`config.mk`:
```
export PLATFORM = ihp-sg13g2
export DESIGN_NAME = sync_addsub_acc
export DESIGN_NICKNAME = d
export VERILOG_FILES = /design/src/rtl/sync_addsub_acc.sv
export SDC_FILE = /design/constraint.sdc
export NUM_CORES = 1
export LEC_CHECK = 0
export ABC_AREA = 1
export BUFFER_PORTS_ARGS = -buffer_cell sg13g2_buf_2
export CAP_MARGIN = 40
export CORE_UTILIZATION = 50
export CTS_CLUSTER_SIZE = 7
export DETAILED_ROUTE_END_ITERATION = 10
export PLACE_DENSITY = 0.83
export REMOVE_ABC_BUFFERS = 1
export SYNTH_ARGS = -nofsm -noshare
export SYNTH_HDL_FRONTEND = slang
export SYNTH_SLANG_ARGS = --single-unit
```
`constraint.sdc`:
```
create_clock -name CLOCK_50 -period 1.6 [get_ports CLOCK_50]
set_clock_uncertainty 0.1 [all_clocks]
set_input_delay 0 -clock CLOCK_50 [delete_from_list [all_inputs] [get_ports CLOCK_50]]
set_output_delay 0 -clock CLOCK_50 [all_outputs]
set_load 0.005 [all_outputs]
```
`src/rtl/sync_addsub_acc.sv`:
```
// Two-stage add/subtract unit with running accumulator, saturation and
// signed/unsigned range detection for the lab board display wrappers.
module sync_addsub_acc #(
  parameter int WIDTH = 4
) (
  input  logic             CLOCK_50,
  input  logic             reset,
  input  logic             in_valid,
  input  logic [1:0]       op,
  input  logic             sgn,
  input  logic             sat_en,
  input  logic             acc_clr,
  input  logic [WIDTH-1:0] a,
  input  logic [WIDTH-1:0] b,
  output logic [WIDTH-1:0] sum,
  output logic             carry,
  output logic             overflow,
  output logic             ovf_sticky,
  output logic [WIDTH-1:0] acc,
  output logic             out_valid
);

  logic [WIDTH-1:0] s1_a, s1_b;
  logic [1:0]       s1_op;
  logic             s1_sgn, s1_sat, s1_valid;

  logic [WIDTH-1:0] opx, opy, res;
  logic [WIDTH:0]   raw;
  logic             raw_carry, raw_ovf, range_err;

  // op[1] selects the accumulator as first operand; op[0] selects subtract.
  // NOTE: every always_comb output is assigned on all paths so no latch is inferred.
  always_comb begin
    opx = s1_op[1] ? acc  : s1_a;
    opy = s1_op[1] ? s1_a : s1_b;
    if (s1_op[0]) begin
      raw       = {1'b0, opx} + {1'b0, ~opy} + {{WIDTH{1'b0}}, 1'b1};
      raw_carry = ~raw[WIDTH];
      raw_ovf   = (opx[WIDTH-1] != opy[WIDTH-1]) && (raw[WIDTH-1] != opx[WIDTH-1]);
    end else begin
      raw       = {1'b0, opx} + {1'b0, opy};
      raw_carry = raw[WIDTH];
      raw_ovf   = (opx[WIDTH-1] == opy[WIDTH-1]) && (raw[WIDTH-1] != opx[WIDTH-1]);
    end
    range_err = s1_sgn ? raw_ovf : raw_carry;
    res       = raw[WIDTH-1:0];
    if (s1_sat && range_err) begin
      // A signed overflow always has the true sign of the first operand.
      if (s1_sgn)
        res = opx[WIDTH-1] ? {1'b1, {(WIDTH-1){1'b0}}} : {1'b0, {(WIDTH-1){1'b1}}};
      else
        res = s1_op[0] ? '0 : '1;
    end
  end

  // NOTE: sequential state uses non-blocking assignments so every register
  // samples pre-edge values, which is what lets back-to-back ops read acc.
  always_ff @(posedge CLOCK_50) begin
    if (reset) begin
      s1_a       <= '0;
      s1_b       <= '0;
      s1_op      <= '0;
      s1_sgn     <= 1'b0;
      s1_sat     <= 1'b0;
      s1_valid   <= 1'b0;
      sum        <= '0;
      carry      <= 1'b0;
      overflow   <= 1'b0;
      ovf_sticky <= 1'b0;
      acc        <= '0;
      out_valid  <= 1'b0;
    end else begin
      s1_a      <= a;
      s1_b      <= b;
      s1_op     <= op;
      s1_sgn    <= sgn;
      s1_sat    <= sat_en;
      s1_valid  <= in_valid;
      out_valid <= s1_valid;
      if (s1_valid) begin
        sum      <= res;
        carry    <= raw_carry;
        overflow <= raw_ovf;
      end
      // Clear wins over a same-edge accumulator write.
      if (acc_clr) begin
        acc        <= '0;
        ovf_sticky <= 1'b0;
      end else if (s1_valid) begin
        acc        <= res;
        ovf_sticky <= ovf_sticky | range_err;
      end
    end
  end

endmodule

```
---- Yosys cells after proc, flatten, opt, wreduce, memory -nomap -nowiden ----
Index checks and enable logic that the tools add are counted.
W data, S select, Z words.
word-level totals
  logic and storage cells ................. 36
  bits of input ports ..................... 16
  output and inout bits ................... 12
  bits in registers ....................... 25
operators by class
  $add $sub $neg .......................... 3
  reduce and logical (&&, ||, !) cells .... 4
  equality and inequality tests ........... 4
  multiplexer cells ....................... 10
  bitwise logic cells ..................... 3
operators with widths
  operator               count
  $mux W4                7
  $add A4 B4 Y5          2
  $add A5 B1 Y5 const B  1
  $not A4 Y4             1
  $logic_and A1 B1 Y1    3
  $mux W1                3
  $ne A1 B1 Y1           3
  $reduce_or A2 Y1       1
  $eq A1 B1 Y1           1
  $not A1 Y1             1
  $or A1 B1 Y1           1

---- Logic depth before layout (Yosys ltp) ----
Gate-level depths: netlist of run 1.
  depth after elaboration ................. 10
  gate-level depth with buffers ........... 18

---- Worst setup path after synthesis of run 1 ----
OpenSTA, ideal clock, no wires.
  kind .................................... register -> register
  from .................................... register s1_op[1]
  to ...................................... register acc[3]
  arrival ................................. 1.289 ns
  cell stages (with the launch flop) ...... 14
  setup time .............................. 0.126 ns
  setup slack ............................. 0.085 ns
  data required time ...................... 1.374 ns
  buffers on the path ..................... 2
  clock period less this slack ............ 1.515 ns
  cells stage by stage .................... dfrbpq_1 buf_8 buf_16 o21ai_1 nand2_1 a21oi_2 nand2_1 nand3_1 nand3_1 nand3_1 nand3_1 nand2_1 nand3_1 a21oi_1
between the ends
  longest elaborated chain between the ends .. 10
  elaborated cells between the ends (all ways) .. 21
  classes of those cells .................. add/sub: 3; eq/ne: 4; mux: 9; bitwise: 2; reduce/logical: 3
RTL lines
  element                 line  RTL
  start, declared         24    logic [1:0] s1_op;
  start signal, assigned  75    s1_op <= op;
  $mux W4                 35    opy = s1_op[1] ? s1_a : s1_b;
  $not A4 Y4              37    raw = {1'b0, opx} + {1'b0, ~opy} + {{WIDTH{1'b0}}, 1'b1};
  $add A4 B4 Y5           37
  $add A5 B1 Y5           37
  $ne A1 B1 Y1            39    raw_ovf = (opx[WIDTH-1] != opy[WIDTH-1]) && (raw[WIDTH-1] != opx[WIDTH-1]);
  $logic_and A1 B1 Y1     39
  $mux W1                 36    if (s1_op[0]) begin
  $mux W1                 45    range_err = s1_sgn ? raw_ovf : raw_carry;
  $logic_and A1 B1 Y1     47    if (s1_sat && range_err) begin
  $mux W4 *               47
  end signal, assigned    90    acc <= res;
  end, declared           19    output logic [WIDTH-1:0] acc,
Mark *: on every way between the ends. The rest lies on a longest branch, timed or not.
A chain may end at the register's enable or synchronous reset.

---- Worst setup path after layout of run 1 ----
  from .................................... register s1_op[1]
  to ...................................... register sum[2]
between the ends
  longest elaborated chain between the ends .. 10
  elaborated cells between the ends (all ways) .. 21
  classes of those cells .................. add/sub: 3; eq/ne: 4; mux: 9; bitwise: 2; reduce/logical: 3
RTL lines
  element               line  RTL
  $mux W4               35
  $not A4 Y4            37
  $add A4 B4 Y5         37
  $add A5 B1 Y5         37
  $ne A1 B1 Y1          39
  $logic_and A1 B1 Y1   39
  $mux W1               36
  $mux W1               45
  $logic_and A1 B1 Y1   47
  $mux W4 *             47
  end signal, assigned  81    sum <= res;
  end, declared         15    output logic [WIDTH-1:0] sum,
Marked as above.

==> results.sh, run 1 <==
export IMPL_layout_min_cycle_time_ns=1.696
export IMPL_cts_clk_slew_worst_paths_ns=0.05
export IMPL_wl_metal2_um=3185
export IMPL_grt_pass1_vias=1364
export IMPL_final_util_pct=74.60
export IMPL_root_buffer="buf_4"
export IMPL_viasPerCell=5.103
export IMPL_io_pin_count=28
export IMPL_core_rowCount=18
export IMPL_nets=297
export IMPL_crit_buf_inv=7
export IMPL_violations="negative setup slack"
export IMPL_pwr_share_seq_pct=65.0
export IMPL_ant_nets=0
export IMPL_slowest_delay_ns=0.22
export IMPL_wl_um=5278
export IMPL_core_area_um2=4801
export IMPL_stdcell_area_um2=3582
export IMPL_setup_slack_ns=-0.09552
export IMPL_synth_area_um2=2527
export IMPL_antenna_found_initial=0
export IMPL_p_leak_nw=105.7
export IMPL_end_kind="flop"
export IMPL_vias=1439
export IMPL_synth_cell_types=22
export IMPL_setup_viol=8
export IMPL_hold_viol=0
export IMPL_power_total_w=0.001371
export IMPL_dp_slack_ns=-0.08444
export IMPL_tapCellCount=0
export IMPL_placed_area_um2=2990
export IMPL_fmax_mhz=589.8
export IMPL_initial_core_util_pct=52.65
export IMPL_crit_top_cell="buf_1"
export IMPL_dp_final_hpwl_um=3264
export IMPL_clock_sinks=25
export IMPL_peakVddDrop_mv=4.513
export IMPL_drc=0
export IMPL_layout_area_overhead_vs_synth_pct=41.71
export IMPL_power_share_clock_pct=18.4
export IMPL_dieArea_um2=11260
export IMPL_drive_above_1_share_pct=23.76
export IMPL_holdCritPathClass="flop to flop"
export IMPL_status="complete, but fails checks"
export IMPL_max_slew_margin_pct=92.53
export IMPL_yosysWarnings=1
export IMPL_gp_congestion=0.4712
export IMPL_drv_fanout=0
export IMPL_fillCellCount=200
export IMPL_path_class="flop to flop"
export IMPL_clk_path_buf_depth=2
export IMPL_cts_tree="built"
export IMPL_dr_pass1_iters=4
export IMPL_arrival_ns=1.66
export IMPL_netlist_instances=176
export IMPL_grt_use_total_pct=6.618
export IMPL_cp_max_fo=5
export IMPL_grt_max_degree=9
export IMPL_crit_slowest_cell="dfrbpq_2"
export IMPL_wl_per_cell_um=18.72
export IMPL_synth_seq_cells=25
export IMPL_critical_path_top_delay_family="buffers and inverters"
export IMPL_insertion_delay_ns=0.19
export IMPL_p_int_w=0.001112
export IMPL_powerDensity_nw_per_um2=382.8
export IMPL_combPwrFrac_pct=16.5
export IMPL_antenna_cells=0
export IMPL_drv_cap=0
export IMPL_fp_dieW_um=106.1
export IMPL_cts_made_buffers=5
export IMPL_switching_power_w=0.0002586
export IMPL_switching_share_pct=18.87
export IMPL_hold_path_startpoint="sum[3]$_SDFFE_PP0P_"
export IMPL_tightestPinTransition_ns=0.1873
export IMPL_cp_start_kind="flop"
export IMPL_rsz0062_at_grt="yes"
export IMPL_die_h_um=106.1
export IMPL_finalCritPeriodShare_pct=106.0
export IMPL_syn_avg_cell_area_um2=14.36
export IMPL_cp_required_ns=1.57
export IMPL_worstSetupStartpoint="s1_op[1]$_SDFF_PP0_"
export IMPL_htree_num_levels=2
export IMPL_metal3_length_um=1800
export IMPL_drv_slew=0
export IMPL_grt_pass1_wl_um=8020
export IMPL_overflow=0
export IMPL_io_buffers=27
export IMPL_wl_metal4_um=292
export IMPL_r2r_start="s1_op[1]$_SDFF_PP0_"
export IMPL_crit_chain="buf_8 -> o21ai_1 -> buf_1 -> nand2_2 -> nand2_1 -> nand2_2 -> buf_1 -> buf_1 -> buf_1 -> buf_1 -> buf_1 -> a21oi_2 -> xnor2_1 -> nand2_1 -> nand2_1 -> nand2_2 -> a21oi_1"
export IMPL_yosysSeqAreaShare_pct=48.46
export IMPL_drtIter0Drc=138
[power by group through the flow]
stage | Clock, W | Sequential (W) | Combinational, W
final | 0.000253 | 0.000891 | 0.000227
after detailed placement | 0 | 0.000900 | 0.000159
after floorplan | 0 | 0.000900 | 0.0000994
after global placement | 0 | 0.000899 | 0.000157
after CTS | 0.000258 | 0.000890 | 0.000204
after global routing | 0.000284 | 0.000893 | 0.000250
[layout make-up]
| cell class | count | area, um^2 | share of cell area, % |
|---|---|---|---|
| multi-input cells | 127 | 1165 | 32.52 |
| inverters | 18 | 103.4 | 2.888 |
| flip-flops and latches | 25 | 1227 | 34.25 |
| repair buffers | 79 | 816.5 | 22.80 |
| tie cells | 25 | 181.4 | 5.066 |
| clock inverters | 3 | 16.33 | 0.4559 |
| clock buffers | 5 | 72.58 | 2.026 |
[synth_stat cells (all sizes together)]
cell | instances | share of area [%]
nor2b | 14 | 5.0
nand2b | 3 | 1.1
o21ai | 6 | 2.2
xor2 | 1 | 0.57
nand3 | 11 | 3.9
inv | 18 | 3.9
nand4 | 2 | 0.86
dfrbpq | 25 | 48
nand2 | 57 | 18
tiehi | 1 | 0.29
a21oi | 17 | 6.3
buf | 5 | 3.9
and2 | 1 | 0.36
xnor2 | 3 | 1.7
a21o | 2 | 1.0
nor2 | 10 | 2.9
[registers in the layout (all words and copies together), names as in the netlist, 2 cells and up]
signal and cells:
s1_b 4, sum 4, acc 4, s1_a 4, s1_op 2
[routing by layer]
layer	share of wire (%)	up-vias	track usage (%)
Metal4	5.5	0	0
Metal1	-	763	-
Metal3	34	54	9.001
Metal2	60	622	18.72
Metal5	0	-	0
[timing repair]
item                       4_1_cts  5_1_grt
hold endpoints to repair        23        0
setup endpoints to repair        8       10
pin swaps                       13       11
hold buffers                    17        0
resized for setup               13       12
setup buffers                   13        6
[path summary, 6_finish.rpt]
kind         depth (start not counted)  slack (ns)                  end
max                                 17        -0.1  sum[2]$_SDFFE_PP0P_
min                                  2        0.21  sum[3]$_SDFFE_PP0P_
max reg2reg                         17        -0.1  sum[2]$_SDFFE_PP0P_
min reg2reg                          2        0.21  sum[3]$_SDFFE_PP0P_
[stage by stage]
| step | TNS (ns) | cells | hold slack, ns |
|---|---|---|---|
| final | -0.5145 | 282 | 0.2073 |
| after global routing | -1.936 | 282 | 0.2171 |
| after CTS | -0.05730 | 279 | 0.2039 |
| after detailed placement | -0.4664 | 241 | 0.05342 |
| after global placement | -0.2531 | 241 | 0.05334 |
| after floorplan | -0.06453 | 195 | -0.04728 |
[placed cells by master, fill, tap and decap left out, types with 6 or more instances in the layout]
master / netlist / final
nor2_1: 10 / 9
dfrbpq_1: 25 / 24
tiehi: 1 / 25
nand2_2: 8 / 18
nand3_1: 11 / 11
nand2_1: 49 / 39
dlygate4sd3_1: 0 / 17
o21ai_1: 6 / 6
inv_1: 17 / 18
a21oi_1: 16 / 12
buf_1: 2 / 29
buf_2: 0 / 31
nor2b_1: 14 / 14
[cell families (layout without fill, tap and decap cells)]
| family | count (synthesis) | in the layout | share of synthesized area, % |
|---|---|---|---|
| AOI/OAI and AO/OA | 25 | 25 | 9.476 |
| xor gates and xnor gates | 4 | 4 | 2.297 |
| buffers and inverters | 23 | 105 | 7.825 |
| DFF | 25 | 25 | 48.46 |
| other | 1 | 25 | 0.2872 |
| and+or+nand+nor | 98 | 98 | 31.66 |
[worst min-delay path: cells and delay by family (launching register included)]
kind	cells	cell delay, ns
compound gates	1	0.05
flops	1	0.18
simple gates	1	0.04
Power figures use the tool's default switching activity.
==> run 2, diff against run 1 <==
--- a/config.mk
+++ b/config.mk
@@ -11,7 +11,7 @@
 export CORE_UTILIZATION = 50
 export CTS_CLUSTER_SIZE = 7
 export DETAILED_ROUTE_END_ITERATION = 10
-export PLACE_DENSITY = 0.83
+export PLACE_DENSITY = 0.77
 export REMOVE_ABC_BUFFERS = 1
 export SYNTH_ARGS = -nofsm -noshare
 export SYNTH_HDL_FRONTEND = slang
==> results.sh, run 2 (same netlist as run 1, synthesis figures left out) <==
export IMPL_status="complete, but fails checks"
export IMPL_violations="negative setup slack"
export IMPL_hold_viol=0
export IMPL_fillCellCount=198
export IMPL_drc=0
export IMPL_drv_slew=0
export IMPL_cp_required_ns=1.57
export IMPL_setup_tns_ns=-0.9626
export IMPL_path_class="flop to flop"
export IMPL_end_kind="flop"
export IMPL_grt_use_total_pct=7.034
export IMPL_setup_slack_ns=-0.1242
export IMPL_dr_pass1_iters=4
export IMPL_antenna_cells=0
export IMPL_rrSetupSlack_ns=-0.12
export IMPL_grt_pass1_wl_um=8625
export IMPL_tightestPinTransition_ns=0.2207
export IMPL_hold_path_startpoint="reset"
export IMPL_viasPerCell=4.817
export IMPL_drtIter0Drc=40
export IMPL_crit_chain="buf_8 -> o21ai_1 -> nand2_2 -> buf_1 -> buf_1 -> buf_1 -> nand3_1 -> nand3_1 -> nand3_1 -> nand3_1 -> buf_2 -> nand2_1 -> nand2_1 -> nand2_2 -> a21oi_1"
export IMPL_final_util_pct=77.17
export IMPL_drv_cap=0
export IMPL_finalCritPeriodShare_pct=107.8
export IMPL_htree_num_levels=2
export IMPL_vias=1445
export IMPL_io_pin_count=28
export IMPL_insertion_delay_ns=0.19
export IMPL_overflow=0
export IMPL_slowest_delay_ns=0.23
export IMPL_p_leak_nw=97.08
export IMPL_wl_per_cell_um=18.07
export IMPL_grt_pass1_vias=1420
export IMPL_setup_viol=9
export IMPL_switching_power_w=0.0002651
export IMPL_root_buffer="buf_4"
export IMPL_core_rowCount=18
export IMPL_nets=315
export IMPL_crit_slowest_cell="dfrbpq_2"
export IMPL_clock_sinks=25
export IMPL_pwr_share_seq_pct=64.5
export IMPL_layout_area_overhead_vs_synth_pct=46.59
export IMPL_final_common_cell="buf_1"
export IMPL_arrival_ns=1.70
export IMPL_fp_dieW_um=106.1
export IMPL_fmax_mhz=580.0
export IMPL_layout_min_cycle_time_ns=1.724
export IMPL_layout_common_cells="buf_1, nand2_1, buf_2"
export IMPL_io_buffers=27
export IMPL_tapCellCount=0
export IMPL_holdCritPathClass="input port to flop"
export IMPL_worstSetupStartpoint="s1_op[1]$_SDFF_PP0_"
export IMPL_dieArea_um2=11260
export IMPL_cp_start_kind="flop"
export IMPL_drv_fanout=0
export IMPL_combPwrFrac_pct=17.1
export IMPL_peakVddDrop_mv=3.917
export IMPL_cts_clk_slew_worst_paths_ns=0.05
export IMPL_power_share_clock_pct=18.4
export IMPL_rsz0062_at_grt="yes"
export IMPL_switching_share_pct=19.19
export IMPL_cts_made_buffers=5
export IMPL_grt_max_degree=9
export IMPL_antenna_found_initial=0
export IMPL_ant_nets=0
export IMPL_powerDensity_nw_per_um2=373.0
export IMPL_p_int_w=0.001117
export IMPL_core_area_um2=4801
export IMPL_max_slew_margin_pct=91.20
export IMPL_cts_tree="built"
export IMPL_gp_congestion=0.4978
export IMPL_wl_um=5422
export IMPL_r2r_start="s1_op[1]$_SDFF_PP0_"
export IMPL_die_h_um=106.1
export IMPL_initial_core_util_pct=52.65
export IMPL_dp_final_hpwl_um=3536
export IMPL_drive_above_1_share_pct=22.67
export IMPL_clk_path_buf_depth=2
export IMPL_cp_max_fo=8
export IMPL_crit_top_cell="nand3_1"
-- run 2: final timing paths --
check | end | cells after the start
max | sum[0]$_SDFFE_PP0P_ | 15
min | s1_a[3]$_SDFF_PP0_ | 3
max reg2reg | sum[0]$_SDFFE_PP0P_ | 15
min reg2reg | ovf_sticky$_SDFFE_PP0P_ | 2
-- run 2: what timing repair did --
item | CTS | global route
cloned | 0 | 0
hold buffers | 15 | 0
endpoints found under the hold margin | 20 | 0
pin swaps | 10 | 10
setup buffers | 28 | 6
resized for setup | 19 | 7
setup endpoints to repair | 8 | 10
-- run 2: cell type report --
cell class	instances	area [um^2]	area share, %
clock buffers	5	72.58	1.959
clock inverters	3	16.33	0.4407
inverters	18	99.79	2.693
multi-input cells	127	1179	31.83
flip-flops and latches	25	1227	33.10
tie cells	25	181.4	4.897
repair buffers	97	929.0	25.07
-- run 2: worst max-delay path: cells and delay by family (launching register included) --
family	cells	cell delay (ns)
and+or+nand+nor	8	0.61
AOI/OAI and AO/OA	2	0.23
DFF	1	0.23
buffers and inverters	5	0.46
-- run 2: through the flow --
step / instances / setup WS (ns) / hold slack [ns] / power [W] / instance area (um^2)
floorplan: 195 / -0.01202 / -0.04728 / 0.0009993 / 2604
global placement: 243 / -0.04657 / 0.04619 / 0.001057 / 3005
detailed placement: 243 / -0.1095 / 0.05346 / 0.001061 / 3005
CTS: 294 / -0.02598 / 0.02805 / 0.001367 / 3629
global route: 300 / -0.2535 / 0.07086 / 0.001441 / 3705
finish: 300 / -0.1242 / 0.06059 / 0.001382 / 3705
-- run 2: per-layer routing --
layer	vias to the layer above	wire length [um]	track usage, %
Metal1	791	-	-
Metal5	-	0	0
Metal3	30	1955	9.331
Metal2	622	3263	20.17
Metal4	2	202	0.04384
-- run 2: power groups by stage --
stage                     Combinational [W]  Clock [W]  Sequential, W
after floorplan                   0.0000994          0       0.000900
after global placement             0.000158          0       0.000900
after detailed placement           0.000160          0       0.000901
after CTS                          0.000216   0.000260       0.000891
after global routing               0.000261   0.000288       0.000892
final                              0.000237   0.000254       0.000891
==> run 3, diff against run 2 <==
--- a/config.mk
+++ b/config.mk
@@ -12,7 +12,6 @@
 export CTS_CLUSTER_SIZE = 7
 export DETAILED_ROUTE_END_ITERATION = 10
 export PLACE_DENSITY = 0.77
-export REMOVE_ABC_BUFFERS = 1
 export SYNTH_ARGS = -nofsm -noshare
 export SYNTH_HDL_FRONTEND = slang
 export SYNTH_SLANG_ARGS = --single-unit
==> results.sh, run 3 (same netlist as run 1, synthesis figures left out) <==
export IMPL_clk_path_buf_depth=2
export IMPL_powerDensity_nw_per_um2=373.7
export IMPL_power_share_clock_pct=18.8
export IMPL_max_slew_margin_pct=92.14
export IMPL_io_buffers=27
export IMPL_rsz0062_at_grt="yes"
export IMPL_hold_viol=0
export IMPL_fp_dieW_um=106.1
export IMPL_antenna_found_initial=0
export IMPL_wl_per_cell_um=17.94
export IMPL_switching_power_w=0.0002667
export IMPL_die_h_um=106.1
export IMPL_fmax_mhz=568.4
export IMPL_tapCellCount=0
export IMPL_layout_min_cycle_time_ns=1.759
export IMPL_gp_congestion=0.4775
export IMPL_ant_nets=0
export IMPL_final_common_cell="buf_1"
export IMPL_grt_max_degree=9
export IMPL_dp_slack_ns=-0.08450
export IMPL_p_int_w=0.001117
export IMPL_core_rowCount=18
export IMPL_layout_common_cells="buf_1, nand2_1, buf_2"
export IMPL_setup_slack_ns=-0.1592
export IMPL_drive_above_1_share_pct=22.37
export IMPL_initial_core_util_pct=52.65
export IMPL_dp_final_hpwl_um=3381
export IMPL_cp_required_ns=1.57
export IMPL_cp_start_kind="flop"
export IMPL_status="complete, but fails checks"
export IMPL_p_leak_nw=94.56
export IMPL_vias=1423
export IMPL_insertion_delay_ns=0.20
export IMPL_critPathCapture="acc[1]$_SDFFE_PP0P_"
export IMPL_drc=0
export IMPL_io_pin_count=28
export IMPL_root_buffer="buf_4"
export IMPL_antenna_cells=0
export IMPL_peakVddDrop_mv=9.167
export IMPL_htree_num_levels=2
export IMPL_clock_sinks=25
export IMPL_reg2reg_depth=13
export IMPL_end_kind="flop"
export IMPL_viasPerCell=4.824
export IMPL_cts_made_buffers=5
export IMPL_switching_share_pct=19.27
export IMPL_violations="negative setup slack"
export IMPL_cp_max_fo=8
export IMPL_dieArea_um2=11260
export IMPL_r2r_start="s1_op[1]$_SDFF_PP0_"
export IMPL_cts_tree="built"
export IMPL_grt_pass1_wl_um=8690
export IMPL_finalCritPeriodShare_pct=109.9
export IMPL_tightestPinTransition_ns=0.1970
export IMPL_overflow=0
export IMPL_drv_fanout=0
export IMPL_reg2reg_to="acc[1]$_SDFFE_PP0P_"
export IMPL_layout_area_overhead_vs_synth_pct=46.52
export IMPL_final_util_pct=77.14
export IMPL_cts_clk_slew_worst_paths_ns=0.05
export IMPL_rrSetupSlack_ns=-0.16
export IMPL_dr_pass1_iters=4
export IMPL_drv_cap=0
export IMPL_drtIter0Drc=114
export IMPL_drv_slew=0
export IMPL_pwr_share_seq_pct=64.3
export IMPL_holdCritPathClass="input port to flop"
export IMPL_setup_viol=9
export IMPL_nets=310
export IMPL_wl_um=5291
export IMPL_grt_use_total_pct=7.148
export IMPL_arrival_ns=1.72
export IMPL_worstSetupStartpoint="s1_op[1]$_SDFF_PP0_"
export IMPL_fillCellCount=218
export IMPL_core_area_um2=4801
export IMPL_combPwrFrac_pct=16.9
export IMPL_power_total_w=0.001384
export IMPL_grt_pass1_vias=1416
export IMPL_path_class="flop to flop"
==> run 3: cell types whose count changed in the layout (fill, tap and decap cells not counted), sizes merged <==
| cell | change |
|---|---|
| dlygate4sd3 | +5 |
| buf | -10 |
==> run 3: worst max-delay path: stages (launching register included) <==
cell and delay, ns:
dfrbpq_2 0.22, buf_8 0.09, o21ai_1 0.14, nand2b_1 0.14, nand2_1 0.09, nand2_2 0.06, nand3_1 0.13, nand3_1 0.10
nand3_1 0.16, nand3_1 0.13, nand2_1 0.10, nand2_2 0.05, nand2_2 0.06, a21oi_2 0.06
==> run 3: worst min-delay path by stage <==
| stage | slack (ns) | depth (start not counted) | to | start |
|---|---|---|---|---|
| floorplan | -0.01 | 1 | s1_a[0]$_SDFF_PP0_ | a[0] |
| global placement | 0.05 | 2 | s1_b[1]$_SDFF_PP0_ | b[1] |
| detailed placement | 0.05 | 2 | s1_a[0]$_SDFF_PP0_ | a[0] |
| CTS | 0.01 | 4 | overflow$_SDFFE_PP0P_ | reset |
| global route | 0.05 | 4 | carry$_SDFFE_PP0P_ | reset |
| finish | 0.02 | 4 | carry$_SDFFE_PP0P_ | reset |
==> run 3: timing repair <==
action / CTS / global route
cloned: 0 / 0
pin swaps: 6 / 16
gates resized for setup: 8 / 13
endpoints found under the hold margin: 18 / 0
setup buffers: 17 / 9
endpoints found under the setup margin: 8 / 10
hold buffers: 20 / 0
==> run 3: area by class of cell <==
| type | instances | area [um^2] | area share [%] |
|---|---|---|---|
| flip-flops and latches | 25 | 1227 | 33.12 |
| tie cells | 25 | 181.4 | 4.900 |
| inverters | 18 | 101.6 | 2.744 |
| repair buffers | 92 | 936.2 | 25.28 |
| clock buffers | 5 | 72.58 | 1.960 |
| multi-input cells | 127 | 1168 | 31.55 |
| clock inverters | 3 | 16.33 | 0.4410 |
==> run 3: metal layers <==
metal	routed length [um]	track usage [%]	share of wire, %	up-vias
Metal1	-	-	-	786
Metal2	3032	20.43	57	590
Metal3	1949	9.561	37	47
Metal4	309	0	5.8	0
Metal5	0	0	0	-
==> run 3: power groups by stage <==
stage	combinational, W	clock [W]	sequential (W)
floorplan	0.000116	0	0.000896
global placement	0.000166	0	0.000899
detailed placement	0.000169	0	0.000899
CTS	0.000216	0.000259	0.000889
global route	0.000261	0.000295	0.000891
finish	0.000234	0.000260	0.000890
==> run 3: metrics by stage <==
step	setup TNS (ns)	hold slack (ns)	cells	cell area, um^2
finish	-1.271	0.01831	295	3703
global route	-2.660	0.05144	295	3703
CTS	-0.3573	0.01358	295	3647
detailed placement	-0.5582	0.05345	250	3057
global placement	-0.2435	0.05307	250	3057
floorplan	0	-0.009872	200	2702
